Note: the PDK is modified. The flow below ran on ASAP7 with modified .lib files, in which the cells' delays, pin capacitances and power were randomly rescaled. The results are therefore not those of the original ASAP7. The other PDK files (.lef, .gds, wire RC) are unchanged.

$ cat config.mk
export PLATFORM = asap7
export DESIGN_NAME = spi_slave_responder
export DESIGN_NICKNAME = d
export VERILOG_FILES = /design/src/rtl/spi_pkg.sv /design/src/rtl/spi_sync_edge.sv /design/src/rtl/spi_slave_responder.sv
export SDC_FILE = /design/constraint.sdc
export NUM_CORES = 1
export LEC_CHECK = 0
export ABC_AREA = 0
export BC_NLDM_LIB_FILES = /design/modified/asap7sc7p5t_AO_RVT_FF_nldm_211120.lib /design/modified/asap7sc7p5t_INVBUF_RVT_FF_nldm_220122.lib /design/modified/asap7sc7p5t_OA_RVT_FF_nldm_211120.lib /design/modified/asap7sc7p5t_SIMPLE_RVT_FF_nldm_211120.lib /design/modified/asap7sc7p5t_SEQ_RVT_FF_nldm_220123.lib
export BUFFER_PORTS_ARGS = -buffer_cell BUFx2_ASAP7_75t_R
export CAP_MARGIN = 20
export CORE_ASPECT_RATIO = 0.5
export CORE_MARGIN = 2.5
export CORE_UTILIZATION = 45
export CORNER = BC
export DETAILED_ROUTE_END_ITERATION = 6
export HOLD_SLACK_MARGIN = 6.0
export MAX_ROUTING_LAYER = M5
export PLACE_DENSITY_LB_ADDON = 0.3
export SLEW_MARGIN = 20
export SYNTH_ARGS = -nofsm -noshare
export SYNTH_HDL_FRONTEND = slang
export SYNTH_HIERARCHICAL = 1
export SYNTH_MINIMUM_KEEP_SIZE = 0
export SYNTH_SLANG_ARGS = --single-unit
$ cat constraint.sdc
# times in ps, capacitances in fF
create_clock -name clk_50 -period 600 [get_ports clk_50]
set_clock_uncertainty 20 [all_clocks]
set_input_delay 60 -clock clk_50 [delete_from_list [all_inputs] [get_ports clk_50]]
set_output_delay 60 -clock clk_50 [all_outputs]
set_load 1 [all_outputs]
$ cat src/rtl/spi_pkg.sv
// Shared constants and state encoding for the SPI responder.
package spi_pkg;

  localparam int SPI_BYTE_W      = 8;
  localparam int MIN_HALF_PERIOD = 4;

  typedef enum logic {
    ST_IDLE   = 1'b0,
    ST_ACTIVE = 1'b1
  } spi_state_e;

endpackage

$ cat src/rtl/spi_sync_edge.sv
// Synchroniser for an asynchronous pin plus single-cycle rise/fall pulses.
// Edges are taken between the last sync stage and one extra history flop.
module spi_sync_edge #(
  parameter int SYNC_STAGES = 2
) (
  input  logic clk_i,
  input  logic rst_n_i,
  input  logic d_i,
  output logic rise_o,
  output logic fall_o
);

  logic [SYNC_STAGES:0] chain_q;

  always_ff @(posedge clk_i or negedge rst_n_i) begin
    if (!rst_n_i) begin
      chain_q <= '0;
    end else begin
      chain_q <= {chain_q[SYNC_STAGES-1:0], d_i};
    end
  end

  assign rise_o =  chain_q[SYNC_STAGES-1] & ~chain_q[SYNC_STAGES];
  assign fall_o = ~chain_q[SYNC_STAGES-1] &  chain_q[SYNC_STAGES];

endmodule

$ cat src/rtl/spi_slave_responder.sv
// SPI mode-0 responder with nRF24L01-style framing (status byte shifted out first).
// Optional frame-error pulse on a short frame: define SPI_RESP_FRAME_ERR_EN.
module spi_slave_responder
  import spi_pkg::*;
#(
  parameter int SYNC_STAGES = 2,
  parameter int DATA_W      = SPI_BYTE_W
) (
  input  logic              clk_50,
  input  logic              rst_n,
  input  logic              spi_sck,
  input  logic              spi_csn,
  input  logic              spi_mosi,
  output logic              spi_miso,
  input  logic [DATA_W-1:0] status_in,
  input  logic [DATA_W-1:0] tx_data,
  output logic              tx_req,
  output logic [DATA_W-1:0] rx_data,
  output logic              rx_valid,
  output logic              rx_first,
  output logic              busy
`ifdef SPI_RESP_FRAME_ERR_EN
  ,
  output logic              frame_err
`endif
);

  localparam int CNT_W = $clog2(DATA_W);

  logic sck_rise, sck_fall, csn_rise, csn_fall, mosi_s;
  logic [SYNC_STAGES-1:0] mosi_sync_q;

  spi_state_e        state_q, state_d;
  logic [CNT_W-1:0]  bit_cnt_q, bit_cnt_d;
  logic              first_q, first_d;
  logic              load_pend_q, load_pend_d;
  logic [DATA_W-1:0] tx_shift_q, tx_shift_d;
  logic [DATA_W-2:0] rx_shift_q, rx_shift_d;
  logic [DATA_W-1:0] rx_data_q, rx_data_d;
  logic              miso_q, miso_d;
  logic              rx_valid_q, rx_valid_d;
  logic              rx_first_q, rx_first_d;
  logic              tx_req_q, tx_req_d;
`ifdef SPI_RESP_FRAME_ERR_EN
  logic              frame_err_q, frame_err_d;
`endif

  spi_sync_edge #(.SYNC_STAGES(SYNC_STAGES)) u_sck_sync (
    .clk_i(clk_50), .rst_n_i(rst_n), .d_i(spi_sck), .rise_o(sck_rise), .fall_o(sck_fall)
  );

  spi_sync_edge #(.SYNC_STAGES(SYNC_STAGES)) u_csn_sync (
    .clk_i(clk_50), .rst_n_i(rst_n), .d_i(spi_csn), .rise_o(csn_rise), .fall_o(csn_fall)
  );

  // MOSI shares the SCK delay so it lines up with the detected rising edge.
  always_ff @(posedge clk_50 or negedge rst_n) begin
    if (!rst_n) begin
      mosi_sync_q <= '0;
    end else begin
      mosi_sync_q <= {mosi_sync_q[SYNC_STAGES-2:0], spi_mosi};
    end
  end
  assign mosi_s = mosi_sync_q[SYNC_STAGES-1];

  always_ff @(posedge clk_50 or negedge rst_n) begin
    if (!rst_n) begin
      state_q     <= ST_IDLE;
      bit_cnt_q   <= '0;
      first_q     <= 1'b0;
      load_pend_q <= 1'b0;
      tx_shift_q  <= '0;
      rx_shift_q  <= '0;
      rx_data_q   <= '0;
      miso_q      <= 1'b0;
      rx_valid_q  <= 1'b0;
      rx_first_q  <= 1'b0;
      tx_req_q    <= 1'b0;
`ifdef SPI_RESP_FRAME_ERR_EN
      frame_err_q <= 1'b0;
`endif
    end else begin
      state_q     <= state_d;
      bit_cnt_q   <= bit_cnt_d;
      first_q     <= first_d;
      load_pend_q <= load_pend_d;
      tx_shift_q  <= tx_shift_d;
      rx_shift_q  <= rx_shift_d;
      rx_data_q   <= rx_data_d;
      miso_q      <= miso_d;
      rx_valid_q  <= rx_valid_d;
      rx_first_q  <= rx_first_d;
      tx_req_q    <= tx_req_d;
`ifdef SPI_RESP_FRAME_ERR_EN
      frame_err_q <= frame_err_d;
`endif
    end
  end

  always_comb begin
    state_d     = state_q;
    bit_cnt_d   = bit_cnt_q;
    first_d     = first_q;
    load_pend_d = load_pend_q;
    tx_shift_d  = tx_shift_q;
    rx_shift_d  = rx_shift_q;
    rx_data_d   = rx_data_q;
    miso_d      = miso_q;
    rx_valid_d  = 1'b0;
    rx_first_d  = 1'b0;
    tx_req_d    = 1'b0;
`ifdef SPI_RESP_FRAME_ERR_EN
    frame_err_d = 1'b0;
`endif
    case (state_q)
      ST_IDLE: begin
        if (csn_fall) begin
          state_d     = ST_ACTIVE;
          tx_shift_d  = status_in;
          miso_d      = status_in[DATA_W-1];
          bit_cnt_d   = '0;
          first_d     = 1'b1;
          load_pend_d = 1'b0;
        end
      end
      ST_ACTIVE: begin
        // CSN has priority; a coincident SCK edge is dropped.
        if (csn_rise) begin
          state_d     = ST_IDLE;
          miso_d      = 1'b0;
          load_pend_d = 1'b0;
          bit_cnt_d   = '0;
`ifdef SPI_RESP_FRAME_ERR_EN
          frame_err_d = (bit_cnt_q != '0);
`endif
        end else if (sck_rise) begin
          if (bit_cnt_q == CNT_W'(DATA_W-1)) begin
            bit_cnt_d   = '0;
            rx_data_d   = {rx_shift_q, mosi_s};
            rx_valid_d  = 1'b1;
            rx_first_d  = first_q;
            tx_req_d    = 1'b1;
            first_d     = 1'b0;
            load_pend_d = 1'b1;
          end else begin
            bit_cnt_d   = bit_cnt_q + CNT_W'(1);
          end
          rx_shift_d = {rx_shift_q[DATA_W-3:0], mosi_s};
        end else if (sck_fall) begin
          if (load_pend_q) begin
            tx_shift_d  = tx_data;
            miso_d      = tx_data[DATA_W-1];
            load_pend_d = 1'b0;
          end else begin
            tx_shift_d = {tx_shift_q[DATA_W-2:0], tx_shift_q[DATA_W-1]};
            miso_d     = tx_shift_q[DATA_W-2];
          end
        end
      end
      default: state_d = ST_IDLE;
    endcase
  end

  assign spi_miso = miso_q;
  assign rx_data  = rx_data_q;
  assign rx_valid = rx_valid_q;
  assign rx_first = rx_first_q;
  assign tx_req   = tx_req_q;
  assign busy     = (state_q == ST_ACTIVE);
`ifdef SPI_RESP_FRAME_ERR_EN
  assign frame_err = frame_err_q;
`endif

endmodule
$ cat asap7_excerpts/config.mk
# Some lines of asap7/config.mk
# The design's config.mk overrides what is set with ?=.
export DONT_USE_CELLS          = *x1p*_ASAP7* *xp*_ASAP7*
export DONT_USE_CELLS          += SDF* ICG*
export PLACE_DENSITY ?= 0.60
export MIN_ROUTING_LAYER       ?= M2
export MIN_CLK_ROUTING_LAYER   ?= M4
export MAX_ROUTING_LAYER       ?= M7
$ cat asap7_excerpts/tech.lef
# Some lines of asap7/lef/asap7_tech_1x_201209.lef
LAYER M1
  TYPE ROUTING ;
  DIRECTION VERTICAL ;
  PITCH 0.036 ;
  WIDTH 0.018 ;
END M1
LAYER M2
  TYPE ROUTING ;
  DIRECTION HORIZONTAL ;
  WIDTH 0.018 ;
  PITCH 0.045 0.036 ;
END M2
LAYER M3
  TYPE ROUTING ;
  DIRECTION VERTICAL ;
  PITCH 0.036 ;
  WIDTH 0.018 ;
END M3
LAYER M4
  TYPE ROUTING ;
  DIRECTION HORIZONTAL ;
  PITCH 0.048 ;
  WIDTH 0.024 ;
END M4
LAYER M5
  TYPE ROUTING ;
  DIRECTION VERTICAL ;
  PITCH 0.048 ;
  WIDTH 0.024 ;
END M5
LAYER M6
  TYPE ROUTING ;
  DIRECTION HORIZONTAL ;
  PITCH 0.064 ;
  WIDTH 0.032 ;
END M6
LAYER M7
  TYPE ROUTING ;
  DIRECTION VERTICAL ;
  PITCH 0.064 ;
  WIDTH 0.032 ;
  TYPE ROUTING ;
  DIRECTION VERTICAL ;
END M7
# Some lines of asap7/lef/asap7sc7p5t_28_R_1x_220121a.lef
SITE asap7sc7p5t
  CLASS CORE ;
  SIZE 0.054 BY 0.270 ;
END asap7sc7p5t
$ cat asap7_excerpts/setRC.tcl
# Some lines of asap7/setRC.tcl
# Resistance in kohm and capacitance in fF, per um of wire. Final timing uses extracted values instead.
set_layer_rc -layer M2 -resistance 4.62311E-02 -capacitance 1.84542E-01
set_layer_rc -layer M3 -resistance 3.63251E-02 -capacitance 1.53955E-01
set_layer_rc -layer M4 -resistance 2.03083E-02 -capacitance 1.89434E-01
set_layer_rc -layer M5 -resistance 1.93005E-02 -capacitance 1.71593E-01
set_layer_rc -layer M6 -resistance 1.18619E-02 -capacitance 1.76146E-01
set_layer_rc -layer M7 -resistance 1.25311E-02 -capacitance 1.47030E-01
set_wire_rc -signal -resistance 3.23151E-02 -capacitance 1.73323E-01
set_wire_rc -clock -resistance 5.13971E-02 -capacitance 1.44549E-01
$ cat asap7_excerpts/modified/cells.lib
/* Modified .lib (not the original ASAP7 values) */
/* An excerpt, not the whole library; the values are the modified ones that the flow read. It holds,
   for a selection of cell families, the type with the most total area after synthesis. Some cells
   of the worst setup path after layout are included. Some of that path's arcs have their delay
   table, with only the index points near the path's slews and loads. Where several tables fit an
   arc's edges, the slowest sets its delay; tables that set no delay on this path are left out.
   Further tables are examples, with their first few index points only. Units and nominal
   conditions, the same in each file, are given once. Everything else is left out. */
/* /design/modified/asap7sc7p5t_AO_RVT_FF_nldm_211120.lib (modified) */
library (asap7sc7p5t_AO_RVT_FF_nldm_211120) {
  delay_model : table_lookup;
  capacitive_load_unit (1,ff);
  leakage_power_unit : "1pW";
  time_unit : "1ps";
  voltage_unit : "1V";
  nom_voltage : 0.77;
  lu_table_template (delay_template_7x7_x1) {
    variable_1 : input_net_transition;
    variable_2 : total_output_net_capacitance;
  }
  cell (AO221x1_ASAP7_75t_R) {
    area : 0.1458;
    pin (Y) {
      direction : output;
      function : "(A1 * A2) + (B1 * B2) + (C)";
      timing () {
        related_pin : "A2";
        timing_sense : positive_unate;
        timing_type : combinational;
        when : "(A1 * !B1 * !B2 * !C)";
        cell_rise (delay_template_7x7_x1) {
          index_1 ("20, 40, 80");
          index_2 ("0.72, 1.44");
          values ( \
            "43.6809, 48.6109", \
            "50.0694, 55.0855", \
            "59.851, 64.9819" \
          );
        }
      }
    }
    pin (A1) {
      direction : input;
      capacitance : 0.54013;
    }
    pin (A2) {
      direction : input;
      capacitance : 0.504918;
    }
    pin (B1) {
      direction : input;
      capacitance : 0.587548;
    }
    pin (B2) {
      direction : input;
      capacitance : 0.553714;
    }
    pin (C) {
      direction : input;
      capacitance : 0.550444;
    }
  }
  cell (AOI21x1_ASAP7_75t_R) {
    area : 0.11664;
    leakage_power () {
      value : 78.3688;
    }
    pin (Y) {
      direction : output;
      function : "(!A1 * !B) + (!A2 * !B)";
    }
    pin (A1) {
      direction : input;
      capacitance : 1.27698;
    }
    pin (A2) {
      direction : input;
      capacitance : 1.12246;
    }
    pin (B) {
      direction : input;
      capacitance : 1.27887;
    }
  }
}
/* /design/modified/asap7sc7p5t_INVBUF_RVT_FF_nldm_220122.lib (modified) */
library (asap7sc7p5t_INVBUF_RVT_FF_nldm_211120) {
  lu_table_template (delay_template_7x7_x1) {
    variable_1 : input_net_transition;
    variable_2 : total_output_net_capacitance;
  }
  power_lut_template (power_template_7x7_x1) {
    variable_1 : input_transition_time;
    variable_2 : total_output_net_capacitance;
  }
  cell (BUFx6f_ASAP7_75t_R) {
    area : 0.1458;
    leakage_power () {
      value : 375.739;
    }
    pin (Y) {
      direction : output;
      function : "A";
      timing () {
        related_pin : "A";
        timing_sense : positive_unate;
        timing_type : combinational;
        cell_rise (delay_template_7x7_x1) {
          index_1 ("5, 10, 20");
          index_2 ("2.88, 5.76, 11.52");
          values ( \
            "20.6823, 23.8249, 29.2592", \
            "23.5971, 26.7238, 32.111", \
            "28.2872, 31.4502, 36.8607" \
          );
        }
      }
    }
    pin (A) {
      direction : input;
      capacitance : 1.31983;
    }
  }
  cell (INVx1_ASAP7_75t_R) {
    area : 0.04374;
    leakage_power () {
      value : 24.136;
    }
    pin (Y) {
      direction : output;
      function : "!A";
      timing () {
        related_pin : "A";
        timing_sense : negative_unate;
        timing_type : combinational;
        cell_rise (delay_template_7x7_x1) {
          index_1 ("5, 10");
          index_2 ("0.72, 1.44, 2.88");
          values ( \
            "7.56765, 10.4451, 16.0797", \
            "9.72121, 12.8954, 18.5047" \
          );
        }
      }
      internal_power () {
        related_pin : "A";
        rise_power (power_template_7x7_x1) {
          index_1 ("5, 10");
          index_2 ("0.72, 1.44");
          values ( \
            "0.170164, 0.175253", \
            "0.163839, 0.166902" \
          );
        }
      }
    }
    pin (A) {
      direction : input;
      capacitance : 0.670042;
    }
  }
}
/* /design/modified/asap7sc7p5t_OA_RVT_FF_nldm_211120.lib (modified) */
library (asap7sc7p5t_OA_RVT_FF_nldm_211120) {
  lu_table_template (delay_template_7x7_x1) {
    variable_1 : input_net_transition;
    variable_2 : total_output_net_capacitance;
  }
  cell (OA21x2_ASAP7_75t_R) {
    area : 0.10206;
    leakage_power () {
      value : 118.393;
    }
    pin (Y) {
      direction : output;
      function : "(A1 * B) + (A2 * B)";
      timing () {
        related_pin : "A1";
        timing_sense : positive_unate;
        timing_type : combinational;
        cell_rise (delay_template_7x7_x1) {
          index_1 ("5, 10, 20");
          index_2 ("1.44, 2.88, 5.76");
          values ( \
            "25.406, 29.5166, 36.5578", \
            "27.7799, 31.8915, 38.9272", \
            "32.3314, 36.4007, 43.422" \
          );
        }
      }
    }
    pin (A1) {
      direction : input;
      capacitance : 0.550338;
    }
    pin (A2) {
      direction : input;
      capacitance : 0.577156;
    }
    pin (B) {
      direction : input;
      capacitance : 0.566326;
    }
  }
}
/* /design/modified/asap7sc7p5t_SIMPLE_RVT_FF_nldm_211120.lib (modified) */
library (asap7sc7p5t_SIMPLE_RVT_FF_nldm_250407) {
  lu_table_template (delay_template_7x7) {
    variable_1 : input_net_transition;
    variable_2 : total_output_net_capacitance;
  }
  power_lut_template (power_template_7x7) {
    variable_1 : input_transition_time;
    variable_2 : total_output_net_capacitance;
  }
  cell (AND3x1_ASAP7_75t_R) {
    area : 0.08748;
    cell_leakage_power : 80.6029;
    leakage_power () {
      value : 80.6029;
    }
    pin (Y) {
      direction : output;
      function : "(A * B * C)";
      timing () {
        related_pin : "C";
        timing_sense : positive_unate;
        timing_type : combinational;
        cell_fall (delay_template_7x7) {
          index_1 ("40, 80");
          index_2 ("5.76, 11.52, 23.04");
          values ( \
            "37.0905, 52.3711, 82.7407", \
            "43.6359, 58.9337, 89.3743" \
          );
        }
      }
      internal_power () {
        related_pin : "C";
        rise_power (power_template_7x7) {
          index_1 ("5, 10, 20");
          index_2 ("0.72, 1.44");
          values ( \
            "0.322291, 0.331044", \
            "0.312788, 0.321446", \
            "0.303971, 0.309635" \
          );
        }
      }
    }
    pin (A) {
      direction : input;
      capacitance : 0.450792;
    }
    pin (B) {
      direction : input;
      capacitance : 0.422588;
    }
    pin (C) {
      direction : input;
      capacitance : 0.445338;
    }
  }
  cell (NAND2x1_ASAP7_75t_R) {
    area : 0.08748;
    cell_leakage_power : 102.962;
    leakage_power () {
      value : 102.962;
    }
    pin (Y) {
      direction : output;
      function : "(!A) + (!B)";
      timing () {
        related_pin : "A";
        timing_sense : negative_unate;
        timing_type : combinational;
        cell_rise (delay_template_7x7) {
          index_1 ("5, 10, 20");
          index_2 ("0.72, 1.44");
          values ( \
            "9.07328, 11.4159", \
            "10.991, 13.3476", \
            "14.3843, 17.1884" \
          );
        }
      }
    }
    pin (A) {
      direction : input;
      capacitance : 0.884764;
    }
    pin (B) {
      direction : input;
      capacitance : 0.886051;
    }
  }
  cell (NOR2x2_ASAP7_75t_R) {
    area : 0.1458;
    cell_leakage_power : 111.015;
    leakage_power () {
      value : 111.015;
    }
    pin (Y) {
      direction : output;
      function : "(!A * !B)";
      timing () {
        related_pin : "A";
        timing_sense : negative_unate;
        timing_type : combinational;
        cell_fall (delay_template_7x7) {
          index_1 ("40, 80, 160");
          index_2 ("5.76, 11.52, 23.04");
          values ( \
            "38.6341, 53.0834, 77.3786", \
            "50.3666, 69.3151, 99.1163", \
            "66.0022, 91.0734, 130.169" \
          );
        }
      }
      timing () {
        related_pin : "B";
        timing_sense : negative_unate;
        timing_type : combinational;
        cell_rise (delay_template_7x7) {
          index_1 ("40, 80, 160");
          index_2 ("5.76, 11.52");
          values ( \
            "37.4178, 53.6533", \
            "48.1767, 69.5493", \
            "62.193, 90.3325" \
          );
        }
      }
    }
    pin (A) {
      direction : input;
      capacitance : 1.98181;
    }
    pin (B) {
      direction : input;
      capacitance : 2.09299;
    }
  }
  cell (OR2x2_ASAP7_75t_R) {
    area : 0.08748;
    cell_leakage_power : 93.9831;
    leakage_power () {
      value : 93.9831;
    }
    pin (Y) {
      direction : output;
      function : "(A) + (B)";
      timing () {
        related_pin : "A";
        timing_sense : positive_unate;
        timing_type : combinational;
        cell_rise (delay_template_7x7) {
          index_1 ("5, 10");
          index_2 ("1.44, 2.88");
          values ( \
            "20.4257, 23.7938", \
            "22.6575, 26.0168" \
          );
        }
      }
    }
    pin (A) {
      direction : input;
      capacitance : 0.430589;
    }
    pin (B) {
      direction : input;
      capacitance : 0.429032;
    }
  }
  cell (TIEHIx1_ASAP7_75t_R) {
    area : 0.04374;
    cell_leakage_power : 0.648635;
    leakage_power () {
      value : 0.648635;
    }
    pin (H) {
      direction : output;
      function : "1";
    }
  }
}
/* /design/modified/asap7sc7p5t_SEQ_RVT_FF_nldm_220123.lib (modified) */
library (asap7sc7p5t_SEQ_RVT_FF_nldm_220123) {
  lu_table_template (delay_template_7x7) {
    variable_1 : input_net_transition;
    variable_2 : total_output_net_capacitance;
  }
  power_lut_template (passive_power_template_7x1) {
    variable_1 : input_transition_time;
  }
  cell (DFFASRHQNx1_ASAP7_75t_R) {
    area : 0.37908;
    leakage_power () {
      value : 135.376;
    }
    pin (QN) {
      direction : output;
      function : "IQN";
      timing () {
        related_pin : "CLK";
        timing_sense : non_unate;
        timing_type : rising_edge;
        cell_rise (delay_template_7x7) {
          index_1 ("10, 20, 40");
          index_2 ("2.88, 5.76, 11.52");
          values ( \
            "65.0534, 78.2128, 100.653", \
            "68.7359, 81.8993, 104.331", \
            "74.0784, 87.2409, 109.663" \
          );
        }
      }
    }
    pin (CLK) {
      direction : input;
      capacitance : 0.49812;
      internal_power () {
        when : "(!D * !RESETN * !SETN * !QN)";
        rise_power (passive_power_template_7x1) {
          index_1 ("5, 10, 20");
          values ( \
            "0.525165, 0.517566, 0.510206" \
          );
        }
      }
    }
    pin (D) {
      direction : input;
      capacitance : 0.617195;
    }
    pin (RESETN) {
      direction : input;
      capacitance : 0.79488;
    }
    pin (SETN) {
      direction : input;
      capacitance : 1.15282;
    }
    ff (IQN,IQNN) {
      clear : "!SETN";
      clocked_on : "CLK";
      next_state : "!D";
      preset : "!RESETN";
    }
  }
}
# results with the modified .lib
Cells and area after synthesis, for the excerpt's cell types
{"cell": "DFFASRHQNx1", "n": 40, "area_um2": 15.163}
{"cell": "AND3x1", "n": 16, "area_um2": 1.400}
{"cell": "INVx1", "n": 28, "area_um2": 1.225}
{"cell": "AOI21x1", "n": 9, "area_um2": 1.050}
{"cell": "AO221x1", "n": 7, "area_um2": 1.021}
{"cell": "OA21x2", "n": 10, "area_um2": 1.021}
{"cell": "NAND2x1", "n": 10, "area_um2": 0.875}
{"cell": "BUFx6f", "n": 4, "area_um2": 0.583}
{"cell": "NOR2x2", "n": 4, "area_um2": 0.583}
{"cell": "OR2x2", "n": 3, "area_um2": 0.262}
{"cell": "TIEHIx1", "n": 3, "area_um2": 0.131}
{"cell": "other types (12)", "n": 38, "area_um2": 3.820}
{"cell": "total", "n": 172, "area_um2": 27.133}

Slew, load and delay along the final worst setup path
With extracted wires. A load is pins plus wire; the timer also models wire resistance, so a delay can differ from the table's value at that load.
{"block": "layout_launch", "path_type": "register to register", "launch_clk_at_ps": 79.5}
{"cell": "DFFASRHQNx1", "pins": "CLK -> QN", "edges": "rise -> rise", "input_wire_delay_ps": 0.0, "input_slew_ps": 30.0, "fanout": 11, "load_fF": 9.67, "cell_delay_ps": 99.5}
{"cell": "NOR2x2", "pins": "A -> Y", "edges": "rise -> fall", "input_wire_delay_ps": 0.5, "input_slew_ps": 93.3, "fanout": 12, "load_fF": 7.36, "cell_delay_ps": 58.0}
{"cell": "AND3x1", "pins": "C -> Y", "edges": "fall -> fall", "input_wire_delay_ps": 0.4, "input_slew_ps": 71.7, "fanout": 9, "load_fF": 8.03, "cell_delay_ps": 47.7}
{"cell": "NOR2x2", "pins": "B -> Y", "edges": "fall -> rise", "input_wire_delay_ps": 0.8, "input_slew_ps": 50.9, "fanout": 8, "load_fF": 6.21, "cell_delay_ps": 41.3}
{"cell": "AO221x1", "pins": "A2 -> Y", "edges": "rise -> rise", "input_wire_delay_ps": 0.7, "input_slew_ps": 56.2, "fanout": 1, "load_fF": 0.80, "cell_delay_ps": 54.6}
{"block": "layout_path_end", "arrival_ps": 383.1, "required_ps": 642.3, "path_slack_ps": 259.2}

# results with the modified .lib
==> summary.md <==
| Metric | Value |
|---|---|
| Status | `finished clean` |
| Ys Warns | `34` |
| Fmax | `2930 MHz` |
| Cell area after synthesis | `27.1 um^2` |
| Crit path kind | `reg -> reg` |
| Clock Tree Buf Depth | `2` |
| # diodes | `0` |
| Die Span Y | `10.5 um` |
| Setup bufs post-CTS | `0` |
| Cells after DPL | `271` |
| Sequential share of power | `57.6%` |
| WL/cell | `1.55 um` |
| Starting DRT DRC Count | `50` |
| Largest net degree at the start of global routing | `41` |
| Vias in the first global route | `1592` |
| CP Capture Type | `flop` |
| # rows | `19` |
| Antenna Nets Post-Route | `0` |
| Worst Path Required | `642 ps` |
| Final WS setup | `259 ps` |
| Top FF cell, synth | `DFFASRHQNx1` |
| Min cycle time layout | `341 ps` |
| Fillers | `306` |
| Root buf cell | `BUFx4` |
| CP max FO | `12` |
| Worst rel slew slack | `25.7%` |
| I/O Buffers | `33` |
| Clk sink count | `40` |
| Hold crit path type | `in -> reg` |
| Leak Pwr | `16.6 nW` |
| Sequential element share of the synthesized area | `55.9%` |
| Synth area leaders | `DFFASRHQNx1, AND3x1, INVx1` |
| Flops & latches, synth | `40` |
| CTS tree | `built` |
| First-pass DRT Iterations | `3` |
| Arrival @ worst endpoint | `383 ps` |
| # IOs | `34` |
| Worst-margin pin slew | `238 ps` |
| Via count | `1697` |
| TritonCTS buffer count | `5` |
| Gate power share | `18.7%` |
| Slew Viols, Final | `0` |
| GR Overflow Total | `0` |
| Final wirelength | `458 um` |
| RSZ-0062 raised after global routing | `no` |
| H-tree lvl count | `2` |
| Max Cap Viol | `0` |
| Setup TNS | `0 ps` |
| GP Congestion | `0.535` |
| Clk Latency, worst-skew pair | `81 ps` |
| DP Worst Slack | `268 ps` |
| Non-Filler Instances | `296` |
| Maximum VDD drop | `0.00328 V` |
| Avg Vias per Cell | `5.73` |
| Cell-internal power | `0.241 mW` |
| Number of remaining DRC errors | `0` |
| Pwr dens | `9470 nW/um^2` |
| Share of cells above drive strength 1 | `36.0%` |
| NetSw | `0.0756 mW` |
| Final net count | `278` |
| Hold Violations, Final | `0` |
| Placeable Area | `56.0 um^2` |
| Synth cell types | `23` |
| Clk pwr share | `23.6%` |
| Nature of the critical path startpoint | `flop` |
| Clock-pin slew on the worst setup and hold paths | `31 ps` |
| Post-layout power | `0.317 mW` |
| Post-synth ARST share | `100%` |
| Hpwl dp | `345 um` |
| Sw Share | `23.9%` |
| Hold-fix buffers, CTS | `17` |
| Final setup fails | `0` |
| Starting Density | `48.5%` |
| Area share of the largest cell type after synthesis | `55.9%` |
| Global-route usage over all layers | `4.34%` |
| Mapped Cells | `172` |
| Die ar. | `168 um^2` |
| Syn avg cell area | `0.158 um^2` |
| Die W | `16.0 um` |
| Area grow syn2layout | `23.3%` |
| # resized after CTS | `0` |
| Leading area contributor after synthesis | `DFFASRHQNx1` |
| Final worst path period share | `56.8%` |
| Final hold slack | `16.1 ps` |
| Global-route wire length before repair | `736 um` |
## cells in the mapped netlist, types with 2 or more instances
| cell type | n |
|---|---|
| INVx4 | 3 |
| OA21x2 | 10 |
| BUFx2 | 5 |
| AND2x2 | 9 |
| AO21x1 | 10 |
| INVx1 | 28 |
| OR2x2 | 3 |
| DFFASRHQNx1 | 40 |
| AND2x4 | 2 |
| NOR2x2 | 4 |
| AO221x1 | 7 |
| TIEHIx1 | 3 |
| BUFx6f | 4 |
| NAND2x1 | 10 |
| AOI21x1 | 9 |
| AND3x1 | 16 |
| NOR2x1 | 3 |
## power by group through the flow
stage,registers (mW),logic (mW),clock network (mW)
finish,0.183,0.0594,0.0748
global route,0.184,0.0625,0.0782
CTS,0.183,0.0595,0.0752
detailed placement,0.187,0.0566,0
global placement,0.187,0.0558,0
floorplan,0.183,0.0496,0
## registers in the layout, summed over array words and instances (netlist names)
signal and count:
bit_cnt_q 3, busy 1, first_q 1, load_pend_q 1
mosi_sync_q 2, rx_data 8, rx_first 1, rx_shift_q 7
spi_miso 1, tx_req 1, tx_shift_q 8, u_csn_sync/chain_q 3
u_sck_sync/chain_q 3
## final cells by class
class / count / area [um^2] / area share, %
clock buffer: 7 / 0.816 / 2.44
clock inverter: 1 / 0.0729 / 0.218
inverter: 31 / 1.49 / 4.45
multi-input combinational: 89 / 9.40 / 28.1
sequential: 40 / 15.2 / 45.3
tap: 38 / 1.11 / 3.31
tie: 40 / 1.75 / 5.23
timing repair buffer: 50 / 3.65 / 10.9
## cells by family after synthesis
group / synth area share [%]
AOI/OAI and AO/OA: 16.5
and+or+nand+nor: 18.2
buffers and inverters: 8.97
other: 0.484
DFF: 55.9
## worst paths after layout
path | from | endpoint | slack [ps] | cells after the start
hold / removal | status_in[6] | tx_shift_q[6] | 16 | 4
max in group asynchronous | rst_n | rx_data[6] | 486 | 2
min in group asynchronous | rst_n | tx_req | 20 | 2
setup / recovery | busy | tx_shift_q[1] | 259 | 4
setup reg to reg | busy | tx_shift_q[1] | 259 | 4
hold reg to reg | mosi_sync_q[0] | mosi_sync_q[1] | 19 | 1
## layer usage
| metal | up-vias | global-route usage, % | wire [um] |
|---|---|---|---|
| M7 | - | - | 0 |
| M1 | 680 | - | - |
| M2 | 919 | 6.96 | 182 |
| M5 | 0 | 1.98 | 31 |
| M6 | 0 | - | 0 |
| M4 | 24 | 1.97 | 50 |
| M3 | 74 | 5.65 | 194 |
## critical path, stage by stage, from the launching register on
cell	delay, ps
DFFASRHQNx1	99
NOR2x2	58
AND3x1	48
NOR2x2	41
AO221x1	55
## stage by stage
step | instance area, um^2 | util (%)
after floorplan | 28.8 | -
after global placement | 31.3 | 56.0
after detailed placement | 31.3 | 56.0
after CTS | 33.4 | 59.8
after global routing | 33.4 | 59.8
final | 33.4 | 59.8
## cell usage in the layout (no fill, tap or decap), types with 2 or more instances in the layout
cell type	synthesis	final
INVx4	3	3
OR2x2	3	3
INVx1	28	28
AO221x1	7	7
AO21x1	10	10
BUFx2	5	51
OA21x2	10	10
AND2x4	2	2
NOR2x2	4	4
BUFx4	0	5
TIEHIx1	3	40
AND2x2	9	9
NOR2x1	3	3
DFFASRHQNx1	40	40
AOI21x1	9	9
AND3x1	16	16
NAND2x1	10	10
Note: power is estimated with default switching activity, not from simulation.
